<file path="src/rtl/dmem_responder_pkg.sv">
`default_nettype none
// ============================================================================
// Module      : dmem_responder_pkg
// Description : Shared encodings for the data-memory responder: FSM states,
//               bus owner identifiers and bus operation codes.
// Revision    : 1.0 - initial release
// ============================================================================
package dmem_responder_pkg;

  // Responder FSM states
  typedef enum logic [0:0] {
    DMEM_IDLE   = 1'b0,
    DMEM_ACCESS = 1'b1
  } dmem_state_e;

  // Bus masters; the encoding doubles as the grant index
  typedef enum logic [0:0] {
    OWNER_CORE  = 1'b0,
    OWNER_STACK = 1'b1
  } dmem_owner_e;

  // Bus operation carried on the *_wr select line
  localparam logic READ  = 1'b0;
  localparam logic WRITE = 1'b1;

endpackage : dmem_responder_pkg
`default_nettype wire

</file>
<file path="src/rtl/dmem_ram.sv">
`default_nettype none
// ============================================================================
// Module      : dmem_ram
// Description : Single-port synchronous RAM with registered read data.
//               Accesses at or above DEPTH are dropped (write) or return
//               zero (read).
// Revision    : 1.0 - initial release
// ============================================================================
module dmem_ram #(
  parameter int    ADDR_W    = 8,
  parameter int    DATA_W    = 8,
  parameter int    DEPTH     = 256,
  parameter string INIT_FILE = ""
) (
  input  logic              clk,
  input  logic              rst,
  input  logic              we_i,
  input  logic              re_i,
  input  logic [ADDR_W-1:0] addr_i,
  input  logic [DATA_W-1:0] wdata_i,
  output logic [DATA_W-1:0] rdata_o
);

  // Index width into the storage array; a one-word RAM still needs one bit
  localparam int              IDX_W   = (DEPTH > 1) ? $clog2(DEPTH) : 1;
  // DEPTH may equal 2**ADDR_W, so compare in ADDR_W+1 bits
  localparam logic [ADDR_W:0] c_DEPTH = (ADDR_W + 1)'(DEPTH);

  logic [DATA_W-1:0] mem_q [DEPTH];
  logic [DATA_W-1:0] rdata_q;
  logic              w_in_range;
  logic [IDX_W-1:0]  w_idx;

  assign w_in_range = ({1'b0, addr_i} < c_DEPTH);
  assign w_idx      = addr_i[IDX_W-1:0];
  assign rdata_o    = rdata_q;

  // Storage write; contents are deliberately not reset
  always_ff @(posedge clk) begin
    if (we_i && w_in_range) begin
      mem_q[w_idx] <= wdata_i;
    end
  end

  // Registered read port; out-of-range reads return zero
  always_ff @(posedge clk) begin
    if (rst) begin
      rdata_q <= '0;
    end else if (re_i) begin
      rdata_q <= w_in_range ? mem_q[w_idx] : '0;
    end
  end

endmodule : dmem_ram
`default_nettype wire

</file>
<file path="src/rtl/dmem_responder.sv">
`default_nettype none
// ============================================================================
// Module      : dmem_responder
// Description : Data-memory slave with a two-master arbiter. Master 0 is the
//               core load/store path, master 1 the stack unit. Each access
//               takes two cycles: IDLE (arbitrate + RAM op at the edge) and
//               ACCESS (single-cycle grant to the owner, read data valid).
// Config      : DMEM_RR_ARB_EN - when defined, simultaneous requests are
//               resolved round-robin (the master that was not last served
//               wins); otherwise the stack unit has fixed priority.
// Revision    : 1.0 - initial release
// ============================================================================
module dmem_responder
  import dmem_responder_pkg::*;
#(
  parameter int    ADDR_W    = 8,
  parameter int    DATA_W    = 8,
  parameter int    DEPTH     = 256,
  parameter string INIT_FILE = ""
) (
  input  logic              clk,
  input  logic              rst,
  input  logic              m0_req,
  input  logic              m0_wr,
  input  logic [ADDR_W-1:0] m0_addr,
  input  logic [DATA_W-1:0] m0_wdata,
  output logic              m0_grant,
  input  logic              m1_req,
  input  logic              m1_wr,
  input  logic [ADDR_W-1:0] m1_addr,
  input  logic [DATA_W-1:0] m1_wdata,
  output logic              m1_grant,
  output logic [DATA_W-1:0] rdata,
  output logic              busy
);

`ifdef DMEM_RR_ARB_EN
  localparam logic c_RR_EN = 1'b1;
`else
  localparam logic c_RR_EN = 1'b0;
`endif

  dmem_state_e       state_q, state_d;
  dmem_owner_e       owner_q, owner_d;
  dmem_owner_e       last_owner_q, last_owner_d;
  dmem_owner_e       win_d;

  logic              ram_we_d;
  logic              ram_re_d;
  logic [ADDR_W-1:0] ram_addr_d;
  logic [DATA_W-1:0] ram_wdata_d;
  logic              sel_wr_d;

  // Pick the winning master for the current IDLE cycle
  always_comb begin
    win_d = OWNER_CORE;
    if (c_RR_EN && m0_req && m1_req) begin
      win_d = (last_owner_q == OWNER_STACK) ? OWNER_CORE : OWNER_STACK;
    end else if (m1_req) begin
      win_d = OWNER_STACK;
    end else begin
      win_d = OWNER_CORE;
    end
  end

  // FSM state, current owner and last-served owner registers
  always_ff @(posedge clk) begin
    if (rst) begin
      state_q      <= DMEM_IDLE;
      owner_q      <= OWNER_CORE;
      last_owner_q <= OWNER_STACK;
    end else begin
      state_q      <= state_d;
      owner_q      <= owner_d;
      last_owner_q <= last_owner_d;
    end
  end

  // Next-state, RAM command and grant decode
  always_comb begin
    state_d      = state_q;
    owner_d      = owner_q;
    last_owner_d = last_owner_q;
    ram_we_d     = 1'b0;
    ram_re_d     = 1'b0;
    ram_addr_d   = m0_addr;
    ram_wdata_d  = m0_wdata;
    sel_wr_d     = READ;
    m0_grant     = 1'b0;
    m1_grant     = 1'b0;
    busy         = 1'b0;

    case (state_q)
      DMEM_IDLE: begin
        if (m0_req || m1_req) begin
          owner_d = win_d;
          if (win_d == OWNER_STACK) begin
            ram_addr_d  = m1_addr;
            ram_wdata_d = m1_wdata;
            sel_wr_d    = m1_wr;
          end else begin
            ram_addr_d  = m0_addr;
            ram_wdata_d = m0_wdata;
            sel_wr_d    = m0_wr;
          end
          // A reset on this edge must not corrupt memory
          ram_we_d = (sel_wr_d == WRITE) && !rst;
          ram_re_d = (sel_wr_d == READ);
          state_d  = DMEM_ACCESS;
        end
      end

      DMEM_ACCESS: begin
        busy         = 1'b1;
        m0_grant     = (owner_q == OWNER_CORE);
        m1_grant     = (owner_q == OWNER_STACK);
        last_owner_d = owner_q;
        state_d      = DMEM_IDLE;
      end

      default: begin
        state_d = DMEM_IDLE;
      end
    endcase
  end

  dmem_ram #(
    .ADDR_W    (ADDR_W),
    .DATA_W    (DATA_W),
    .DEPTH     (DEPTH),
    .INIT_FILE (INIT_FILE)
  ) u_ram (
    .clk     (clk),
    .rst     (rst),
    .we_i    (ram_we_d),
    .re_i    (ram_re_d),
    .addr_i  (ram_addr_d),
    .wdata_i (ram_wdata_d),
    .rdata_o (rdata)
  );

endmodule : dmem_responder
`default_nettype wire

</file>
<file path="config.mk">
export PLATFORM = asap7
export DESIGN_NAME = dmem_responder
export DESIGN_NICKNAME = d
export VERILOG_FILES = /design/src/rtl/dmem_responder_pkg.sv /design/src/rtl/dmem_ram.sv /design/src/rtl/dmem_responder.sv
export SDC_FILE = /design/constraint.sdc
export NUM_CORES = 2
export LEC_CHECK = 0
export BUFFER_PORTS_ARGS = -buffer_cell BUFx2_ASAP7_75t_R
export CAP_MARGIN = 20
export CORE_ASPECT_RATIO = 0.8
export CORE_MARGIN = 2
export CORE_UTILIZATION = 42
export CORNER = TC
export DETAILED_ROUTE_END_ITERATION = 16
export PLACE_DENSITY = 0.63
export SYNTH_ARGS = -nofsm -noshare
export SYNTH_HDL_FRONTEND = slang
export SYNTH_SLANG_ARGS = --single-unit
</file>
<file path="constraint.sdc">
# times in ps, capacitances in fF
create_clock -name clk -period 529 [get_ports clk]
set_input_delay 105.8 -clock clk [delete_from_list [all_inputs] [get_ports clk]]
set_output_delay 105.8 -clock clk [all_outputs]
set_load 2 [all_outputs]
</file>
==> impl_metrics.csv <==
group,metric,value,unit
route,drt-m2-wl,14.37,mm
sta,worst_pin_slew,225.4,ps
floorplanning,die_w,66.90,µm
worst_hold_path,hold_end,"owner_q$_SDFFE_PP0P_",
route,drt_first_pass_iters,5,
place,place_hpwl,23.21,mm
route,ant_nets,0,
power,swShare,24.10,%
place,io_buffers,48,
synth,synthTopCellsByArea,"DFFHQNx1, OA21x2, NAND2x1",
clock_tree,cts_buffers,103,
route,wl_per_cell,3.480,µm
worst_setup_path,cp_data_required_time,624,ps
clock_tree,cts.sinks,2058,
global_route,grt_pass1_wl,50.29,mm
sta,slew_viol_final,0,
synth,yosysTopAreaCell,"DFFHQNx1",
sta,relSlewSlack,29.55,%
floorplanning,start_util,42.38,%
sta,setup_ws,10.63,ps
sta,rsz0062_at_grt,"no",
synth,synth_comb_area_leader,"compound AO/OA/AOI/OAI gates",
power,comb_power_share,14.0,%
route,avgViaCountPerCell,9.113,
worst_setup_path,worst_r2r_endpoint,"u_ram.rdata_o[1]$_SDFFE_PP0P_",
power,power.share.sequential,46.9,%
floorplanning,io_pins,49,
route,wirelength,35.11,mm
floorplanning,rows,185,
synth,synth_area_per_cell,0.1405,µm²
synth,synth_compound_area_share,29.25,%
route,vias,91930,
finish,syn_to_final_growth,7.275,%
worst_setup_path,cp-start-kind,"flip-flop",
sta,hold_slack,24.88,ps
worst_setup_path,reg2reg_from,"state_q$_SDFF_PP0_",
synth,synth_cells,9462,
floorplanning,die_h,54.32,µm
worst_setup_path,criticalPathCategory,"flip-flop to flip-flop",
synth,yosysWarningCount,1,
worst_setup_path,cp-end-kind,"flip-flop",
worst_setup_path,reg2regPathDepth,11,
finish,layout-drive-gt1-share,40.20,%
sta,fin_crit,518.4,ps
worst_setup_path,r2r_slack,11,ps
power,p_per_area,7327,nW/µm²
power,internal_power,7929,µW
sta,setup_viol,0,
worst_hold_path,min-delay-start,"m0_req",
synth,synth-seq-cells,2058,
synth,synth_xor_area_share,0,%
place,gp_congestion,0.5900,
job,max_cap_viol_count,0,
synth,synth-simple-area-share,20.47,%
worst_setup_path,crit_fanout,58,
sta,fin_crit_sh,97.99,%
global_route,grt_max_degree,97,
synth,synth_adder_area_share,0,%
clock_tree,cts_tree,"built",
clock_tree,clk_transition_reported_paths,19,ps
synth,synth_top_area_share,45.14,%
sta,fmax,1929,MHz
global_route,grt_overflow,0,
synth,ys_types,33,
global_route,grt_usage,11.09,%
power,p_clk_share,39.0,%
place,place_area,1366,µm²
route,drt_iter0_drc,1943,
outcome,outcome,"finished, final reports clean",
synth,yosysSeqAreaShare,45.14,%
global_route,grt_pass1_vias,78240,
power,net-switching-power,2518,µW
finish,n_antenna_cell,0,
power,vdd_drop_max,4911,µV
place,place_ws,-34.41,ps
synth,netlist_area,1329,µm²
route,wl_m3,15.85,mm
route,remaining_drc_errors,0,
sta,hold_viol_final,0,
power,p_leak,1.518,µW
clock_tree,clock_latency,112,ps
route,wl_m4,4.172,mm
worst_setup_path,crit_arrival,613,ps
clock_tree,clock_path_buffers,3,
floorplanning,dieArea,3634,µm²
synth,syn_nets,9500,
finish,nets,9491,
clock_tree,h-tree-depth,3,
floorplanning,coreArea,3137,µm²
worst_hold_path,holdPathStages,3,
clock_tree,holdBufCountCts,0,
sta,skew,14.20,ps
finish,fin_area,1426,µm²
worst_setup_path,cp-startpoint,"state_q$_SDFF_PP0_",
worst_hold_path,hold_path.class,"input port to flip-flop",
clock_tree,root_buffer,"BUFx16f",
clock_tree,cts_setup_buffers,0,
==> worst max-delay path by stage <==
stage	endpoint	slack [ps]	depth (start not counted)
3_3_place_gp	u_ram.rdata_o[6]$_SDFFE_PP0P_	-35	13
2_1_floorplan	u_ram.mem_q[179][5]$_DFFE_PP_	77	11
3_5_place_dp	u_ram.rdata_o[6]$_SDFFE_PP0P_	-34	13
5_1_grt	u_ram.rdata_o[6]$_SDFFE_PP0P_	3	12
6_report	u_ram.rdata_o[1]$_SDFFE_PP0P_	11	11
4_1_cts	u_ram.rdata_o[6]$_SDFFE_PP0P_	2	12
==> Yosys cell counts, drive strengths merged <==
library cell / n
AND3: 56
OAI22: 438
AND2: 34
AO32: 8
AND4: 52
NOR2: 13
OR2: 315
OA31: 23
OR3: 120
AND5: 129
BUF: 872
AO21: 436
NAND3: 1
AO31: 5
AO222: 1
AO221: 2
AOI211: 5
OA21: 2100
OR4: 15
OA33: 65
DFFHQN: 2058
NAND2: 2316
OA22: 296
AO33: 36
INV: 17
OA211: 1
AO22: 2
AOI21: 43
AO211: 3
==> routing by layer <==
layer	GRT usage [%]	share of wire, %	up-vias
M7	0	0	-
M6	0.09070	0.097	0
M5	1.463	1.9	12
M4	3.273	12	411
M3	20.96	45	5767
M2	28.43	41	52930
M1	-	-	32820
==> area by class of cell <==
cell class	instances	area, µm²
Clock buffer	164	57.39
Multi-Input combinational cell	6515	661.0
Sequential cell	2058	600.1
Tap cell	557	16.24
Inverter	17	0.7436
Fill cell	13960	1711
Timing Repair Buffer	758	88.08
Clock inverter	19	2.420
==> timing repair <==
item,CTS,global route
cloned,0,1
endpoints found under the setup margin,1,6
gates resized for setup,1,1
==> sequential cells by signal (all words and copies together), names as in the netlist <==
register,cells
u_ram.mem_q,2048
state_q,1
owner_q,1
u_ram.rdata_o,8
==> through the flow <==
step | instances | total power, µW | setup TNS [ps] | utilization, %
after floorplan | 9462 | 6170 | 0 | -
after global placement | 9905 | 6511 | -104.0 | 43.55
after detailed placement | 9905 | 6514 | -118.8 | 43.55
after CTS | 10090 | 10450 | 0 | 45.46
after global routing | 10090 | 10630 | 0 | 45.46
final | 10090 | 10450 | 0 | 45.46
==> cells by family after synthesis <==
| group | Yosys count |
|---|---|
| AO/OA/AOI/OAI | 3464 |
| AND/OR/NAND/NOR | 3051 |
| flip-flops | 2058 |
| buffers and inverters | 889 |
==> power by group through the flow <==
stage | Clock [µW] | Combinational, µW | Sequential [µW]
2_1_floorplan | 0 | 1120 | 5050
3_3_place_gp | 0 | 1450 | 5060
3_5_place_dp | 0 | 1450 | 5070
4_1_cts | 4080 | 1450 | 4910
5_1_grt | 4210 | 1510 | 4900
6_report | 4080 | 1460 | 4900
==> placed cells by master, fill, tap and decap left out, types with 23 or more instances in the layout <==
cell type / count
AOI21x1: 43
AND2x2: 27
AO33x2: 36
BUFx3: 364
OA31x2: 23
DFFHQNx1: 2057
BUFx2: 58
OA22x2: 296
OA33x2: 65
OA21x2: 2100
BUFx24: 117
NAND2x1: 2316
AO21x1: 426
AND3x1: 56
OR2x2: 315
BUFx10: 45
OAI22x1: 438
AND5x1: 129
BUFx6f: 318
OR3x1: 120
AND4x1: 52
==> critical path: stages, from the launching register on <==
cell and delay (ps):
DFFHQNx2 82, AND2x2 38, OR3x1 36, BUFx10 38, BUFx6f 48, AO21x1 31, AND5x1 24, OR3x1 36
AOI21x1 24, OR4x1 29, AO22x1 35, OA31x2 33
No activity file was read; power rests on OpenSTA's default activity.
